$ cat src/rtl/bicubic_pkg.sv
// Shared types and constants for the bicubic job sequencer.
// Optional exact-hit bypass is enabled by defining BICUBIC_EXACT_BYPASS_EN.
package bicubic_pkg;

    localparam int IMG_W_DEF = 100;
    localparam int IMG_H_DEF = 100;
    localparam int IMG_AW = 14;
    localparam int RES_AW = 16;

    // Q0.8 weight that stands in for 1.0
    localparam logic [7:0] Q8_ONE = 8'd255;

    typedef enum logic [3:0] {
        S_IDLE,
        S_CHECK,
        S_STEP_Y,
        S_DIV_Y,
        S_STEP_X,
        S_DIV_X,
        S_POW,
        S_FETCH,
        S_H_PASS,
        S_V_PASS,
        S_WRITE,
        S_NEXT,
        S_FIN
    } state_t;

    // Rounded Q0.8 product
    function automatic logic [7:0] q8_mul(input logic [7:0] a, input logic [7:0] b);
        logic [15:0] p;
        p = 16'(a) * 16'(b) + 16'd128;
        return p[15:8];
    endfunction

endpackage

$ cat src/rtl/frac_div.sv
// 16/8 restoring divider, one quotient bit per cycle, 8-bit result.
// A dividend whose high byte is not below the divisor saturates to 255.
module frac_div (
    input  logic        clk,
    input  logic        rst,
    input  logic        start,
    input  logic [15:0] dividend,
    input  logic [7:0]  divisor,
    output logic        done,
    output logic [7:0]  quot
);

    logic [8:0] rem;
    logic [7:0] lo;
    logic [7:0] dsr;
    logic [2:0] cnt;
    logic       run;
    logic       ovf;
    logic [8:0] trial;

    assign trial = {rem[7:0], lo[7]};
    assign quot  = ovf ? 8'hFF : lo;

    // Load on start, then shift-subtract for eight cycles
    always_ff @(posedge clk) begin
        if (rst) begin
            rem  <= '0;
            lo   <= '0;
            dsr  <= '0;
            cnt  <= '0;
            run  <= 1'b0;
            ovf  <= 1'b0;
            done <= 1'b0;
        end else begin
            done <= 1'b0;
            if (start) begin
                rem <= {1'b0, dividend[15:8]};
                lo  <= dividend[7:0];
                dsr <= divisor;
                cnt <= '0;
                run <= 1'b1;
                ovf <= dividend[15:8] >= divisor;
            end else if (run) begin
                if (trial >= {1'b0, dsr}) begin
                    rem <= trial - {1'b0, dsr};
                    lo  <= {lo[6:0], 1'b1};
                end else begin
                    rem <= trial;
                    lo  <= {lo[6:0], 1'b0};
                end
                cnt <= cnt + 3'd1;
                if (cnt == 3'd7) begin
                    run  <= 1'b0;
                    done <= 1'b1;
                end
            end
        end
    end

endmodule

$ cat src/rtl/bicubic_sequencer.sv
// Job controller: DDA, fraction divide, 4x4 fetch, engine passes, result write.
// Define BICUBIC_EXACT_BYPASS_EN to copy exact source hits without the engine.
module bicubic_sequencer
    import bicubic_pkg::*;
#(
    parameter int IMG_W = IMG_W_DEF,
    parameter int IMG_H = IMG_H_DEF
) (
    input  logic        clk,
    input  logic        rst,
    input  logic        job_start,
    input  logic [6:0]  h0,
    input  logic [6:0]  v0,
    input  logic [6:0]  sw,
    input  logic [6:0]  sh,
    input  logic [7:0]  tw,
    input  logic [7:0]  th,
    output logic        busy,
    output logic        done,
    output logic        err,
    output logic        img_rd,
    output logic [13:0] img_addr,
    input  logic [7:0]  img_q,
    output logic        eng_start,
    output logic [7:0]  eng_x0,
    output logic [7:0]  eng_x1,
    output logic [7:0]  eng_x2,
    output logic [7:0]  eng_x3,
    output logic [7:0]  eng_p0,
    output logic [7:0]  eng_p1,
    output logic [7:0]  eng_p2,
    output logic [7:0]  eng_p3,
    input  logic [7:0]  eng_out,
    input  logic        eng_finish,
    output logic        res_wr,
    output logic [15:0] res_addr,
    output logic [7:0]  res_data
);

    localparam logic [7:0] W_LIM = 8'(IMG_W);
    localparam logic [7:0] H_LIM = 8'(IMG_H);
    localparam logic [7:0] W_MAX = 8'(IMG_W - 1);
    localparam logic [7:0] H_MAX = 8'(IMG_H - 1);

    state_t state, nstate;

    logic [6:0]  h0_r, v0_r, sw_r, sh_r;
    logic [7:0]  tw_r, th_r;
    logic [7:0]  tx, ty;
    logic [8:0]  rem_x, rem_y;
    logic [6:0]  ix, iy;
    logic [7:0]  fx, fy;
    logic [7:0]  wx2, wx3, wy2, wy3;
    logic [7:0]  nb [16];
    logic [7:0]  hres [4];
    logic [7:0]  vres;
    logic [4:0]  fcnt;
    logic        rd_d;
    logic [3:0]  idx_d;
    logic [1:0]  hcnt;
    logic        issued;
    logic        err_r;
    logic [15:0] waddr;
    logic        byp;

    logic [7:0]  tm1_x, tm1_y;
    logic        ok;
    logic        last_col, last_row;
    logic        y_fit, x_fit;
    logic        div_start, div_done;
    logic [15:0] div_num;
    logic [7:0]  div_den, div_q;
    logic [1:0]  off_r, off_c;
    logic [7:0]  r1, c1, rc, cc, row, col;
    logic [13:0] addr_calc;
    logic        fetch_end;

    assign tm1_x    = tw_r - 8'd1;
    assign tm1_y    = th_r - 8'd1;
    assign last_col = (tx == tm1_x);
    assign last_row = (ty == tm1_y);
    assign y_fit    = rem_y < {1'b0, tm1_y};
    assign x_fit    = rem_x < {1'b0, tm1_x};

    assign ok = (sw_r >= 7'd2) && (sh_r >= 7'd2) &&
                (tw_r >= 8'd2) && (th_r >= 8'd2) &&
                ({1'b0, h0_r} + {1'b0, sw_r} <= W_LIM) &&
                ({1'b0, v0_r} + {1'b0, sh_r} <= H_LIM);

    assign div_start = (state == S_STEP_Y && y_fit) ||
                       (state == S_STEP_X && x_fit);
    assign div_num = (state == S_STEP_Y) ?
                     {rem_y[7:0], 8'h00} + {9'h0, tm1_y[7:1]} :
                     {rem_x[7:0], 8'h00} + {9'h0, tm1_x[7:1]};
    assign div_den = (state == S_STEP_Y) ? tm1_y : tm1_x;

    frac_div u_div (
        .clk      (clk),
        .rst      (rst),
        .start    (div_start),
        .dividend (div_num),
        .divisor  (div_den),
        .done     (div_done),
        .quot     (div_q)
    );

    // Neighbourhood addressing: offsets are stored +1 so clamping stays unsigned
    assign off_r = byp ? 2'd1 : fcnt[3:2];
    assign off_c = byp ? 2'd1 : fcnt[1:0];
    assign r1 = {1'b0, v0_r} + {1'b0, iy} + {6'b0, off_r};
    assign c1 = {1'b0, h0_r} + {1'b0, ix} + {6'b0, off_c};
    assign rc = (r1 == 8'd0) ? 8'd0 : r1 - 8'd1;
    assign cc = (c1 == 8'd0) ? 8'd0 : c1 - 8'd1;
    assign row = (rc > H_MAX) ? H_MAX : rc;
    assign col = (cc > W_MAX) ? W_MAX : cc;
    assign addr_calc = IMG_AW'(row) * IMG_AW'(IMG_W) + IMG_AW'(col);

    assign fetch_end = byp ? (fcnt == 5'd1) : (fcnt == 5'd16);

`ifdef BICUBIC_EXACT_BYPASS_EN
    // Exact source hit: both fractions zero, so the pixel is copied as-is
    always_ff @(posedge clk) begin
        if (rst) begin
            byp <= 1'b0;
        end else if (state == S_POW) begin
            byp <= (fx == 8'd0) && (fy == 8'd0);
        end
    end
`else
    assign byp = 1'b0;
`endif

    // State register
    always_ff @(posedge clk) begin
        if (rst) begin
            state <= S_IDLE;
        end else begin
            state <= nstate;
        end
    end

    // Next-state logic
    always_comb begin
        nstate = state;
        unique case (state)
            S_IDLE:   if (job_start) nstate = S_CHECK;
            S_CHECK:  nstate = ok ? S_STEP_Y : S_FIN;
            S_STEP_Y: if (y_fit) nstate = S_DIV_Y;
            S_DIV_Y:  if (div_done) nstate = S_STEP_X;
            S_STEP_X: if (x_fit) nstate = S_DIV_X;
            S_DIV_X:  if (div_done) nstate = S_POW;
            S_POW:    nstate = S_FETCH;
            S_FETCH:  if (fetch_end) nstate = byp ? S_WRITE : S_H_PASS;
            S_H_PASS: if (issued && eng_finish && hcnt == 2'd3) nstate = S_V_PASS;
            S_V_PASS: if (issued && eng_finish) nstate = S_WRITE;
            S_WRITE:  nstate = S_NEXT;
            S_NEXT: begin
                if (!last_col) nstate = S_STEP_X;
                else if (!last_row) nstate = S_STEP_Y;
                else nstate = S_FIN;
            end
            S_FIN:    nstate = S_IDLE;
            default:  nstate = S_IDLE;
        endcase
    end

    // Outputs decoded from state and datapath registers
    always_comb begin
        busy      = (state != S_IDLE);
        done      = (state == S_FIN);
        err       = (state == S_FIN) && err_r;
        img_rd    = 1'b0;
        img_addr  = '0;
        eng_start = 1'b0;
        eng_x0    = '0;
        eng_x1    = '0;
        eng_x2    = '0;
        eng_x3    = '0;
        eng_p0    = '0;
        eng_p1    = '0;
        eng_p2    = '0;
        eng_p3    = '0;
        res_wr    = 1'b0;
        res_addr  = '0;
        res_data  = '0;
        unique case (state)
            S_FETCH: begin
                img_rd   = byp ? (fcnt == 5'd0) : !fcnt[4];
                img_addr = img_rd ? addr_calc : '0;
            end
            S_H_PASS: begin
                eng_start = !issued;
                eng_x0 = Q8_ONE;
                eng_x1 = fx;
                eng_x2 = wx2;
                eng_x3 = wx3;
                eng_p0 = nb[{hcnt, 2'd0}];
                eng_p1 = nb[{hcnt, 2'd1}];
                eng_p2 = nb[{hcnt, 2'd2}];
                eng_p3 = nb[{hcnt, 2'd3}];
            end
            S_V_PASS: begin
                eng_start = !issued;
                eng_x0 = Q8_ONE;
                eng_x1 = fy;
                eng_x2 = wy2;
                eng_x3 = wy3;
                eng_p0 = hres[0];
                eng_p1 = hres[1];
                eng_p2 = hres[2];
                eng_p3 = hres[3];
            end
            S_WRITE: begin
                res_wr   = 1'b1;
                res_addr = waddr;
                res_data = vres;
            end
            default: ;
        endcase
    end

    // Datapath: job latch, DDA stepping, fetch capture, engine handshakes
    always_ff @(posedge clk) begin
        if (rst) begin
            h0_r  <= '0;
            v0_r  <= '0;
            sw_r  <= '0;
            sh_r  <= '0;
            tw_r  <= '0;
            th_r  <= '0;
            tx    <= '0;
            ty    <= '0;
            rem_x <= '0;
            rem_y <= '0;
            ix    <= '0;
            iy    <= '0;
            fx    <= '0;
            fy    <= '0;
            wx2   <= '0;
            wx3   <= '0;
            wy2   <= '0;
            wy3   <= '0;
            for (int i = 0; i < 16; i++) nb[i] <= '0;
            for (int i = 0; i < 4; i++) hres[i] <= '0;
            vres   <= '0;
            fcnt   <= '0;
            rd_d   <= 1'b0;
            idx_d  <= '0;
            hcnt   <= '0;
            issued <= 1'b0;
            err_r  <= 1'b0;
            waddr  <= '0;
        end else begin
            rd_d  <= img_rd;
            idx_d <= fcnt[3:0];
            if (rd_d) begin
                if (byp) vres <= img_q;
                else nb[idx_d] <= img_q;
            end
            unique case (state)
                S_IDLE: begin
                    if (job_start) begin
                        h0_r <= h0;
                        v0_r <= v0;
                        sw_r <= sw;
                        sh_r <= sh;
                        tw_r <= tw;
                        th_r <= th;
                    end
                end
                S_CHECK: begin
                    err_r <= !ok;
                    tx    <= '0;
                    ty    <= '0;
                    rem_x <= '0;
                    rem_y <= '0;
                    ix    <= '0;
                    iy    <= '0;
                    waddr <= '0;
                end
                S_STEP_Y: begin
                    if (!y_fit) begin
                        rem_y <= rem_y - {1'b0, tm1_y};
                        iy    <= iy + 7'd1;
                    end
                end
                S_DIV_Y: if (div_done) fy <= div_q;
                S_STEP_X: begin
                    if (!x_fit) begin
                        rem_x <= rem_x - {1'b0, tm1_x};
                        ix    <= ix + 7'd1;
                    end
                end
                S_DIV_X: if (div_done) fx <= div_q;
                S_POW: begin
                    wx2    <= q8_mul(fx, fx);
                    wx3    <= q8_mul(q8_mul(fx, fx), fx);
                    wy2    <= q8_mul(fy, fy);
                    wy3    <= q8_mul(q8_mul(fy, fy), fy);
                    fcnt   <= '0;
                    hcnt   <= '0;
                    issued <= 1'b0;
                end
                S_FETCH: if (img_rd) fcnt <= fcnt + 5'd1;
                S_H_PASS: begin
                    if (!issued) begin
                        issued <= 1'b1;
                    end else if (eng_finish) begin
                        hres[hcnt] <= eng_out;
                        issued     <= 1'b0;
                        hcnt       <= hcnt + 2'd1;
                    end
                end
                S_V_PASS: begin
                    if (!issued) begin
                        issued <= 1'b1;
                    end else if (eng_finish) begin
                        vres   <= eng_out;
                        issued <= 1'b0;
                    end
                end
                S_WRITE: waddr <= waddr + 16'd1;
                S_NEXT: begin
                    if (last_col) begin
                        tx    <= '0;
                        rem_x <= '0;
                        ix    <= '0;
                        if (!last_row) begin
                            ty    <= ty + 8'd1;
                            rem_y <= rem_y + {2'b0, sh_r - 7'd1};
                        end
                    end else begin
                        tx    <= tx + 8'd1;
                        rem_x <= rem_x + {2'b0, sw_r - 7'd1};
                    end
                end
                default: ;
            endcase
        end
    end

endmodule

$ cat config.mk
export PLATFORM = ihp-sg13g2
export DESIGN_NAME = bicubic_sequencer
export DESIGN_NICKNAME = d
export VERILOG_FILES = /design/src/rtl/bicubic_pkg.sv /design/src/rtl/frac_div.sv /design/src/rtl/bicubic_sequencer.sv
export SDC_FILE = /design/constraint.sdc
export NUM_CORES = 1
export LEC_CHECK = 0
export ABC_AREA = 1
export BUFFER_PORTS_ARGS = -buffer_cell sg13g2_buf_1
export CAP_MARGIN = 25
export CORE_MARGIN = 20
export CORE_UTILIZATION = 63
export CTS_CLUSTER_DIAMETER = 80
export DETAILED_ROUTE_END_ITERATION = 7
export GPL_ROUTABILITY_DRIVEN = 0
export PLACE_DENSITY = 0.92
export SLEW_MARGIN = 20
export SYNTH_ARGS = -nofsm -noshare
export SYNTH_HDL_FRONTEND = slang
export SYNTH_SLANG_ARGS = --single-unit
$ cat constraint.sdc
create_clock -name clk -period 3.9 [get_ports clk]
set_input_delay 0.195 -clock clk [delete_from_list [all_inputs] [get_ports clk]]
set_output_delay 0.195 -clock clk [all_outputs]
set_load 0.1 [all_outputs]
==> results of run 1 <==
-- where the power goes --
group          switching, uW  internal [uW]
sequential               284           5680
clock                   1240           2460
combinational           3950           2240
total                   5470          10400
-- registers in the layout, indices dropped and copies added, names as in the netlist, 8 cells and up, named ones only --
register / flops
hres: 32
wx2: 8
fx: 8
u_div.dsr: 8
wy3: 8
waddr: 16
tx: 8
rem_x: 9
ty: 8
nb: 128
tw_r: 8
u_div.rem: 8
vres: 8
wy2: 8
th_r: 8
wx3: 8
fy: 8
u_div.lo: 8
rem_y: 9
-- cell type report --
cell class	instances	area [um2]	area share, %
multi-input combinational	3095	29200	47.0
sequential	374	18400	29.6
timing repair buffer	659	5080	8.19
inverter	653	3690	5.95
clock buffer	66	2990	4.83
tie	374	2710	4.38
clock inverter	4	36.3	0.0585
-- how the worst min path moves through the flow --
stage               depth (start not counted)  start      end  slack [ns]
floorplan                                   2  ty[1]    ty[1]        0.26
global placement                            2  ty[1]    ty[1]        0.28
detailed placement                          2  ty[1]    ty[1]        0.28
CTS                                         3  sw[6]  sw_r[6]        0.02
global route                                3  tw[5]  tw_r[5]        0.02
finish                                      3  sw[6]  sw_r[6]        0.07
-- timing repair --
| action | 4_1_cts | 5_1_grt |
|---|---|---|
| endpoints found under the setup margin | 23 | 28 |
| pin swaps | 57 | 190 |
| gates resized for setup | 41 | 151 |
| cloned | 0 | 0 |
| setup buffers | 97 | 161 |
-- cells by family (layout without fill, tap and decap cells) --
logic type / Yosys count / in the layout
buf+inv: 923 / 1382
other cells: 1 / 374
flops: 374 / 374
simple gates: 1840 / 1840
xor+xnor: 325 / 325
compound gates: 930 / 930
-- metal layers --
metal   global-route usage (%)  vias up
Metal1                       -    15400
Metal3                    20.2     2228
Metal5                       0        -
Metal4                    1.24       44
Metal2                    34.4    14400
-- Yosys cell counts (all sizes together), types with 54 or more instances --
cell	count	share of area, %
o21ai	525	8.9
nor3	77	1.3
xor2	113	3.1
inv	653	6.8
nand2b	84	1.5
nand3	261	4.4
nand2	888	13
dfrbpq	374	34
nor2	408	5.8
buf	270	5.3
xnor2	212	5.8
a21oi	335	5.8
nor2b	54	0.93
-- stage by stage --
| step | hold slack (ns) | setup slack [ns] | area (um2) | std cells |
|---|---|---|---|---|
| global placement | 0.276 | 0.0798 | 56400 | 4903 |
| finish | 0.0679 | -0.858 | 62000 | 5225 |
| global route | 0.0199 | -1.06 | 62000 | 5225 |
| detailed placement | 0.278 | -0.206 | 56400 | 4903 |
| CTS | 0.0157 | -0.186 | 60300 | 5069 |
| floorplan | 0.264 | 0.00973 | 56200 | 4766 |
-- critical path: cells and delay by family (launching register included) --
family | cells | cell delay (ns)
AO/OA/AOI/OAI | 1 | 0.09
XOR/XNOR | 5 | 0.88
flip-flops | 1 | 0.20
AND/OR/NAND/NOR | 21 | 2.09
buffers and inverters | 12 | 1.04
==> metrics.md, run 1 <==
| Metric | Value |
|---|---|
| Outcome | `complete, but fails checks` |
| Failing checks | `setup timing` |
| Slowest-stage cell, CP | `xnor2_1` |
| Final Hold Vio Count | `0` |
| Clock tree root buffer cell | `buf_16` |
| Largest net degree at the start of global routing | `9` |
| Clock latency on the worst-skew pair | `0.29 ns` |
| Origin of the critical flop-to-flop path | `fy[6]` |
| Antenna cell count | `0` |
| VDD IR-drop max | `0.0123 V` |
| Number of fill cells | `3575` |
| CTS tree | `built` |
| Simple-Gate Fraction of Synth Area | `28.4%` |
| Setup slack after layout | `-0.858 ns` |
| Worst EP required | `3.70 ns` |
| ANT nets after route | `0` |
| Nets | `5279` |
| Final setup violation count | `27` |
| DRT Pass-1 Iters | `7` |
| Setup Skew | `0.0118 ns` |
| Layout area overhead | `16.1%` |
| Main combinational cell family by area after synthesis | `simple AND/OR/NAND/NOR gates` |
| Yosys warnings | `1` |
| Complex-gate fraction of the synthesized area | `16.4%` |
| # hold bufs at CTS | `0` |
| First-pass GRT wire length | `185000 um` |
| Reg clk slew, reported paths | `0.03 ns` |
| XOR/XNOR Fraction of Synth Area | `8.83%` |
| Max-slew violation count | `0` |
| Worst slew pin tran | `0.818 ns` |
| Critical Path Start Type | `flip-flop` |
| End of the critical path | `img_addr[13]` |
| CP max FO | `6` |
| Fin crit share | `122%` |
| Synth cell types | `38` |
| Grt total ovfl | `0` |
| Pwr dens | `256 nW/um2` |
| Num rows | `76` |
| Fin util | `74.2%` |
| Register-to-Register Path Depth | `38` |
| Clock tree buffer depth | `3` |
| First element of the critical path | `iy[1]` |
| Crit path DAT | `4.56 ns` |
| Initial core utilization | `63.9%` |
| Register area share after synthesis | `34.3%` |
| Most frequent cells in the layout | `nand2_1 (680), buf_1 (612), inv_1 (602)` |
| Die height | `331 um` |
| Dpl hpwl | `88400 um` |
| Total CTS buffers | `58` |
| Port Buffer Count | `171` |
| Main synth FF type | `dfrbpq_1` |
| Highest Signal Layer | `Metal5` |
| WL/cell | `24.3 um` |
| Synth Cell Area | `53400 um2` |
| Via-to-Cell Ratio | `6.15` |
| Mux contribution to synthesized area | `0%` |
| Io pins | `172` |
| Pleak | `1.75 uW` |
| Core ar. | `83600 um2` |
| Synth Register Bits | `374` |
| H-tree depth | `3` |
| Die width | `331 um` |
| CP Class | `flip-flop to output pin` |
| Metal3 Routed Length | `51000 um` |
| Routed wire length | `127000 um` |
| RSZ-0062 raised after global routing | `true` |
| Die area | `110000 um2` |
| Critical Path End Type | `output pin` |
| Clock sink count | `374` |
| Metal2 WL | `60300 um` |
| Max Freq | `210 MHz` |
| Global-route usage over all layers | `13.5%` |
| Metal4 wire length | `15400 um` |
| R2R setup slack | `-0.31 ns` |
| Max-fanout violation count | `0` |
| Commonest non-fill, non-tap cell in the layout | `nand2_1` |
| Post-route setup TNS | `-8.17 ns` |
| Share of cells above drive strength 1 | `10.0%` |
| Worst R2R End | `wy3[3]` |
| Max Cap Viol | `0` |
| Tap Cells | `0` |
| Period minus WS final | `4.76 ns` |
| Min-Delay Path Class | `input pin to flip-flop` |
| Drt drc | `0` |
| Cell count after synthesis | `4393` |
| CP peak stage delay | `0.23 ns` |
| Vias | `32100` |
| Syn avg cell area | `12.2 um2` |
| CP most frequent cell | `nor2_2` |
| Total design power | `15900 uW` |
| Initial DRC count | `2628` |
| Initial antenna violation count | `0` |
| Number of global-route vias before repair | `28600` |
| Max-slew headroom | `67.4%` |
Power figures use the tool's default switching activity.
==> inputs of run 2 (changes only) <==
Settings changed: TNS_END_PERCENT from default to 5.
==> metrics.md, run 2 (synthesized netlist as in run 1, its figures left out) <==
| Metric | Value |
|---|---|
| Total design power | `15100 uW (-5.0%)` |
| Initial DRC count | `2050 (-22%)` |
| Layout area overhead | `12.6%` |
| Via-to-Cell Ratio | `6.00 (-2.4%)` |
| Io pins | `172 (unchanged)` |
| Post-route setup TNS | `-3.25 ns (+4.91 ns)` |
| Hold_sp | `sh[1]` |
| Routed wire length | `116000 um (-8.5%)` |
| GR Util Metal2 | `33.6% (-0.78 points)` |
| Critical Path End Type | `output pin` |
| Fin util | `72.0% (-2.2 points)` |
| Outcome | `complete, but fails checks` |
| GR Util Metal4 | `0.788% (-0.45 points)` |
| Reg power frac | `39.6% (+2.0 points)` |
| Max Cap Viol | `0 (unchanged)` |
| Port Buffer Count | `171 (unchanged)` |
| RSZ-0062 raised after global routing | `true` |
| Power share of the clock group | `24.7% (+1.3 points)` |
| Share of cells above drive strength 1 | `7.66% (-2.4 points)` |
| WL/cell | `23.1 um (-5.1%)` |
| Die area | `110000 um2 (unchanged)` |
| Setup slack after layout | `-0.493 ns (+0.365 ns)` |
| Pint | `10100 uW (-2.4%)` |
| Most flops, register | `nb` |
| Max-slew violation count | `0 (unchanged)` |
| Multi-input logic area | `28800 um2 (-1.2%)` |
| CTS tree | `built` |
| Worst R2R End | `wy3[6]` |
| CP Class | `flip-flop to output pin` |
| Core ar. | `83600 um2 (unchanged)` |
| Clock latency on the worst-skew pair | `0.29 ns (about the same)` |
| CP most frequent cell | `nand2_2` |
| Setup Skew | `0.0119 ns (+0.0000454 ns)` |
| Drt drc | `0 (unchanged)` |
| Logic gate share of total power | `35.7% (-3.3 points)` |
| Pleak | `1.83 uW (+4.2%)` |
| Num rows | `76 (unchanged)` |
| Vias | `30200 (-5.9%)` |
| Global-route usage over all layers | `13.2% (-0.31 points)` |
| Register-to-Register Path Depth | `39 (+2.6%)` |
| Failing checks | `setup timing` |
| Worst slew pin tran | `0.993 ns (+0.175 ns)` |
| First-pass GRT wire length | `180000 um (-2.2%)` |
| Max Freq | `228 MHz (+8.3%)` |
| Worst EP required | `3.70 ns (about the same)` |
| Fin crit share | `113% (-9.4 points)` |
| DRT Pass-1 Iters | `5 (-2)` |
| VDD IR-drop max | `0.00744 V (-39%)` |
| Initial antenna violation count | `0 (unchanged)` |
| Number of fill cells | `3800 (+6.3%)` |
| Die width | `331 um (unchanged)` |
| Max-slew headroom | `60.4% (-7.0 points)` |
| H-tree depth | `3 (unchanged)` |
| Die height | `331 um (unchanged)` |
| Most frequent cells in the layout | `nand2_1 (726), inv_1 (616), o21ai_1 (525)` |
| Largest regs | `nb (128), hres (32), waddr (16)` |
| Tap Cells | `0 (unchanged)` |
| Slowest-stage cell, CP | `dfrbpq_1` |
| Gr busiest metal | `Metal2` |
| CP peak stage delay | `0.19 ns (-0.04 ns)` |
| Min-Delay Path Depth | `3 (unchanged)` |
| Clock sink count | `374 (unchanged)` |
| Reg clk slew, reported paths | `0.02 ns (about the same)` |
| Sw Pwr | `4930 uW (-9.9%)` |
| CP max FO | `6 (unchanged)` |
| Total CTS buffers | `58 (unchanged)` |
| Max reg flops | `128 (unchanged)` |
| GR Util Metal3 | `20.0% (-0.12 points)` |
| Commonest non-fill, non-tap cell in the layout | `nand2_1` |
| Final Hold Vio Count | `0 (unchanged)` |
| Nets | `5090 (-3.6%)` |
| Min-Delay Path Class | `input pin to flip-flop` |
| Dpl hpwl | `89000 um (+0.65%)` |
| Hold EP | `sh_r[1]` |
| Largest net degree at the start of global routing | `9 (unchanged)` |
| Number of global-route vias before repair | `28000 (-2.2%)` |
| Origin of the critical flop-to-flop path | `fy[7]` |
| Max-fanout violation count | `0 (unchanged)` |
| Initial core utilization | `63.9% (unchanged)` |
| Grt total ovfl | `0 (unchanged)` |
| Clock tree buffer depth | `3 (unchanged)` |
| Final setup violation count | `22 (-19%)` |
| Placement-stage worst setup slack | `-0.185 ns (+0.0203 ns)` |
| R2R setup slack | `-0.12 ns (+0.19 ns)` |
| Clock tree root buffer cell | `buf_16` |
| ANT nets after route | `0 (unchanged)` |
| Seq. cell area | `18300 um2 (about the same)` |
| Pwr dens | `250 nW/um2 (-2.1%)` |
| Period minus WS final | `4.39 ns (-0.365 ns)` |
| Antenna cell count | `0 (unchanged)` |
| Critical Path Start Type | `flip-flop` |
| Sw Share | `32.7% (-1.8 points)` |
| Crit path DAT | `4.20 ns (-0.36 ns)` |
==> run 2: changes by cell type in the layout (fill, tap and decap cells not counted), moves of 16 or more <==
cell     change
nor2_2      -16
nor2_1      +16
nand2_2     -46
a21oi_2     -17
nand2_1     +46
a21oi_1     +17
buf_2       -24
buf_1      -157
==> run 2: how the worst max path moves through the flow <==
| stage | to | depth (start not counted) | slack, ns | start |
|---|---|---|---|---|
| 3_3_place_gp | wx3[1] | 32 | -0.02 | fx[5] |
| 2_1_floorplan | img_addr[13] | 37 | -0.14 | v0_r[1] |
| 4_1_cts | img_addr[12] | 38 | -0.13 | v0_r[1] |
| 6_report | img_addr[12] | 39 | -0.49 | v0_r[1] |
| 3_5_place_dp | img_addr[12] | 38 | -0.19 | v0_r[0] |
| 5_1_grt | img_addr[12] | 39 | -0.81 | iy[1] |
==> run 2: what timing repair did <==
action / in CTS / in global routing
gates resized for setup: 46 / 17
setup buffers: 63 / 13
endpoints found under the hold margin: 0 / 0
pin swaps: 34 / 23
hold buffers: 0 / 0
endpoints found under the setup margin: 21 / 26
==> run 2: per-layer routing <==
layer	routed length, um	vias up
Metal3	48700	1660
Metal2	57400	13500
Metal1	-	15100
Metal5	122	-
Metal4	10100	22
==> run 2: stage by stage <==
step / hold slack [ns] / instances / cell area (um2)
after CTS: 0.0183 / 5024 / 60000
final: 0.0676 / 5037 / 60200
after floorplan: 0.264 / 4766 / 56100
after detailed placement: 0.281 / 4890 / 56300
after global routing: 0.00794 / 5037 / 60200
after global placement: 0.275 / 4890 / 56300
==> run 2: area by class of cell <==
class / instances / area share (%)
Clock buffer: 67 / 5.05
Clock inverter: 4 / 0.0452
Inverter: 653 / 6.09
Multi-Input combinational cell: 3095 / 47.9
Sequential cell: 374 / 30.5
Tie cell: 374 / 4.51
Timing Repair Buffer: 470 / 5.93
==> run 2: power by group through the flow <==
stage	Clock [uW]	Sequential, uW	Combinational, uW
floorplan	0	5800	3850
global placement	0	5980	4370
detailed placement	0	5990	4530
CTS	3720	5950	4990
global route	3860	5990	5830
finish	3730	5960	5380
==> run 2: worst max-delay path: cells and delay by family (launching register included) <==
kind / cells / cell delay (ns)
AND/OR/NAND/NOR: 19 / 1.65
AO/OA/AOI/OAI: 10 / 1.12
XOR/XNOR: 4 / 0.51
buffers and inverters: 6 / 0.45
flip-flops: 1 / 0.19
==> inputs of run 3 (changes only) <==
Settings changed: CORE_UTILIZATION 63 to 35, PLACE_DENSITY 0.92 to 0.6.
==> metrics.md, run 3 (synthesized netlist as in run 1, its figures left out) <==
| Metric | Value |
|---|---|
| Outcome | `complete, but fails checks` |
| Failing checks | `setup timing` |
| Number of global-route vias before repair | `28100 (+0.30%)` |
| Final setup violation count | `7 (-68%)` |
| Final Hold Vio Count | `0 (unchanged)` |
| Hold EP | `sh_r[0]` |
| Min-Delay Path Class | `input pin to flip-flop` |
| VDD IR-drop max | `0.00829 V (+11%)` |
| Origin of the critical flop-to-flop path | `fx[5]` |
| Die height | `431 um (+30%)` |
| Most frequent cells in the layout | `nand2_1 (719), inv_1 (615), buf_1 (544)` |
| DP Area | `56900 um2 (+1.1%)` |
| Fin util | `40.7% (-31 points)` |
| Critical Path End Type | `flip-flop` |
| Layout area overhead | `14.7%` |
| Setup slack after layout | `-0.0474 ns (+0.445 ns)` |
| WHS | `0.0610 ns (-0.00658 ns)` |
| Io pins | `172 (unchanged)` |
| Most flops, register | `nb` |
| Die area | `186000 um2 (+69%)` |
| Period minus WS final | `3.95 ns (-0.445 ns)` |
| Gr busiest metal | `Metal2` |
| Post-route setup TNS | `-0.227 ns (+3.03 ns)` |
| GR Util Metal4 | `0.103% (-0.68 points)` |
| Die width | `431 um (+30%)` |
| WP buf/inv | `5 (-1)` |
| Initial antenna violation count | `0 (unchanged)` |
| R2R setup slack | `-0.05 ns (+0.07 ns)` |
| Crit path DAT | `4.12 ns (-0.08 ns)` |
| Vias | `28000 (-7.4%)` |
| Max-fanout violation count | `0 (unchanged)` |
| Largest regs | `nb (128), hres (32), waddr (16)` |
| Worst EP required | `4.08 ns (+0.38 ns)` |
| ANT nets after route | `0 (unchanged)` |
| Clock tree root buffer cell | `buf_16` |
| Hold_sp | `sh[0]` |
| Global-route usage over all layers | `7.95% (-5.3 points)` |
| GR Util Metal3 | `13.3% (-6.7 points)` |
| CP most frequent cell | `nand2_2` |
| Total CTS buffers | `60 (+3.4%)` |
| CP Class | `flip-flop to flip-flop` |
| Max-slew headroom | `67.9% (+7.5 points)` |
| Port Buffer Count | `171 (unchanged)` |
| Fin crit share | `101% (-11 points)` |
| RSZ-0062 raised after global routing | `true` |
| Initial DRC count | `1221 (-40%)` |
| CP peak stage delay | `0.21 ns (+0.02 ns)` |
| Worst slew pin tran | `0.805 ns (-0.188 ns)` |
| Via-to-Cell Ratio | `5.43 (-9.6%)` |
| CTS tree | `built` |
| Pwr dens | `245 nW/um2 (-2.0%)` |
| Max-slew violation count | `0 (unchanged)` |
| Share of cells above drive strength 1 | `8.00% (+0.34 points)` |
| Number of fill cells | `9814 (+160%)` |
| Commonest non-fill, non-tap cell in the layout | `nand2_1` |
| DRT Pass-1 Iters | `5 (unchanged)` |
| H-tree depth | `3 (unchanged)` |
| WL/cell | `22.5 um (-2.6%)` |
| Routed wire length | `116000 um (-0.17%)` |
| Largest net degree at the start of global routing | `9 (unchanged)` |
| Register-to-Register Path Depth | `41 (+5.1%)` |
| Max Freq | `253 MHz (+11%)` |
| Clock tree buffer depth | `3 (unchanged)` |
| GR Util Metal2 | `18.9% (-15 points)` |
| Initial core utilization | `35.5% (-28 points)` |
| Critical Path Start Type | `flip-flop` |
| Min-Delay Path Depth | `3 (unchanged)` |
| Dpl hpwl | `93600 um (+5.3%)` |
| Post-layout instance area | `61300 um2 (+1.8%)` |
| Worst R2R End | `wx3[5]` |
| Total design power | `15000 uW (-0.17%)` |
| First-pass GRT wire length | `180000 um (-0.55%)` |
| Clock sink count | `374 (unchanged)` |
| Nets | `5213 (+2.4%)` |
| Drt drc | `0 (unchanged)` |
| Antenna cell count | `0 (unchanged)` |
| Core ar. | `150000 um2 (+80%)` |
| Reg clk slew, reported paths | `0.02 ns (about the same)` |
| Setup Skew | `0.0106 ns (-0.00128 ns)` |
| Max Cap Viol | `0 (unchanged)` |
| Slowest-stage cell, CP | `dfrbpq_2` |
| CP max FO | `5 (-1)` |
| CP top delay family | `simple AND/OR/NAND/NOR gates` |
| Tap Cells | `0 (unchanged)` |
| Pleak | `5.77 uW (+220%)` |
| Num rows | `102 (+34%)` |
| Grt total ovfl | `0 (unchanged)` |
| Clock latency on the worst-skew pair | `0.29 ns (about the same)` |
| Max reg flops | `128 (unchanged)` |
==> run 3: layer usage <==
layer / routed length [um] / share of wire (%)
Metal2: 60800 / 52
Metal3: 52200 / 45
Metal4: 3070 / 2.6
Metal5: 3 / 0.0026
==> run 3: cell type report <==
type	instances	area (um2)	area share, %
repair buffers	591	4610	7.52
clock buffers	68	3060	5.00
multi-input cells	3095	28800	47.0
flip-flops and latches	374	18300	29.9
inverters	653	3660	5.98
clock inverters	8	63.5	0.104
tie cells	374	2710	4.43
==> run 3: worst max path at each step <==
| stage | from | end | slack (ns) | cells after the start |
|---|---|---|---|---|
| 6_report | fx[5] | wx3[5] | -0.05 | 41 |
| 5_1_grt | v0_r[1] | img_addr[12] | -0.51 | 38 |
| 4_1_cts | v0_r[1] | img_addr[12] | -0.09 | 38 |
| 3_5_place_dp | fx[1] | wx3[5] | -0.14 | 40 |
| 3_3_place_gp | fx[1] | wx3[6] | -0.07 | 38 |
| 2_1_floorplan | v0_r[1] | img_addr[13] | -0.14 | 37 |
==> run 3: report_power, final <==
group          internal [uW]  switching [uW]  total (uW)
clock                   2520            1270        3800
combinational           2060            3240        5290
sequential              5680             263        5940
==> run 3: worst min-delay path, stage by stage <==
cell and delay [ns]:
buf_1 0.05, inv_1 0.03, a21oi_1 0.04
==> run 3: per-stage QoR <==
stage / instances / setup slack, ns
2_1_floorplan: 4766 / -0.141
3_3_place_gp: 4970 / -0.0693
3_5_place_dp: 4970 / -0.140
4_1_cts: 5120 / -0.0929
5_1_grt: 5163 / -0.507
6_report: 5163 / -0.0474
==> run 3: repair_timing <==
item / 4_1_cts / 5_1_grt
hold buffers: 6 / 8
endpoints found under the setup margin: 18 / 28
cloned: 0 / 0
hold endpoints to repair: 6 / 8
pin swaps: 28 / 64
setup buffers: 68 / 38
gates resized for setup: 31 / 31
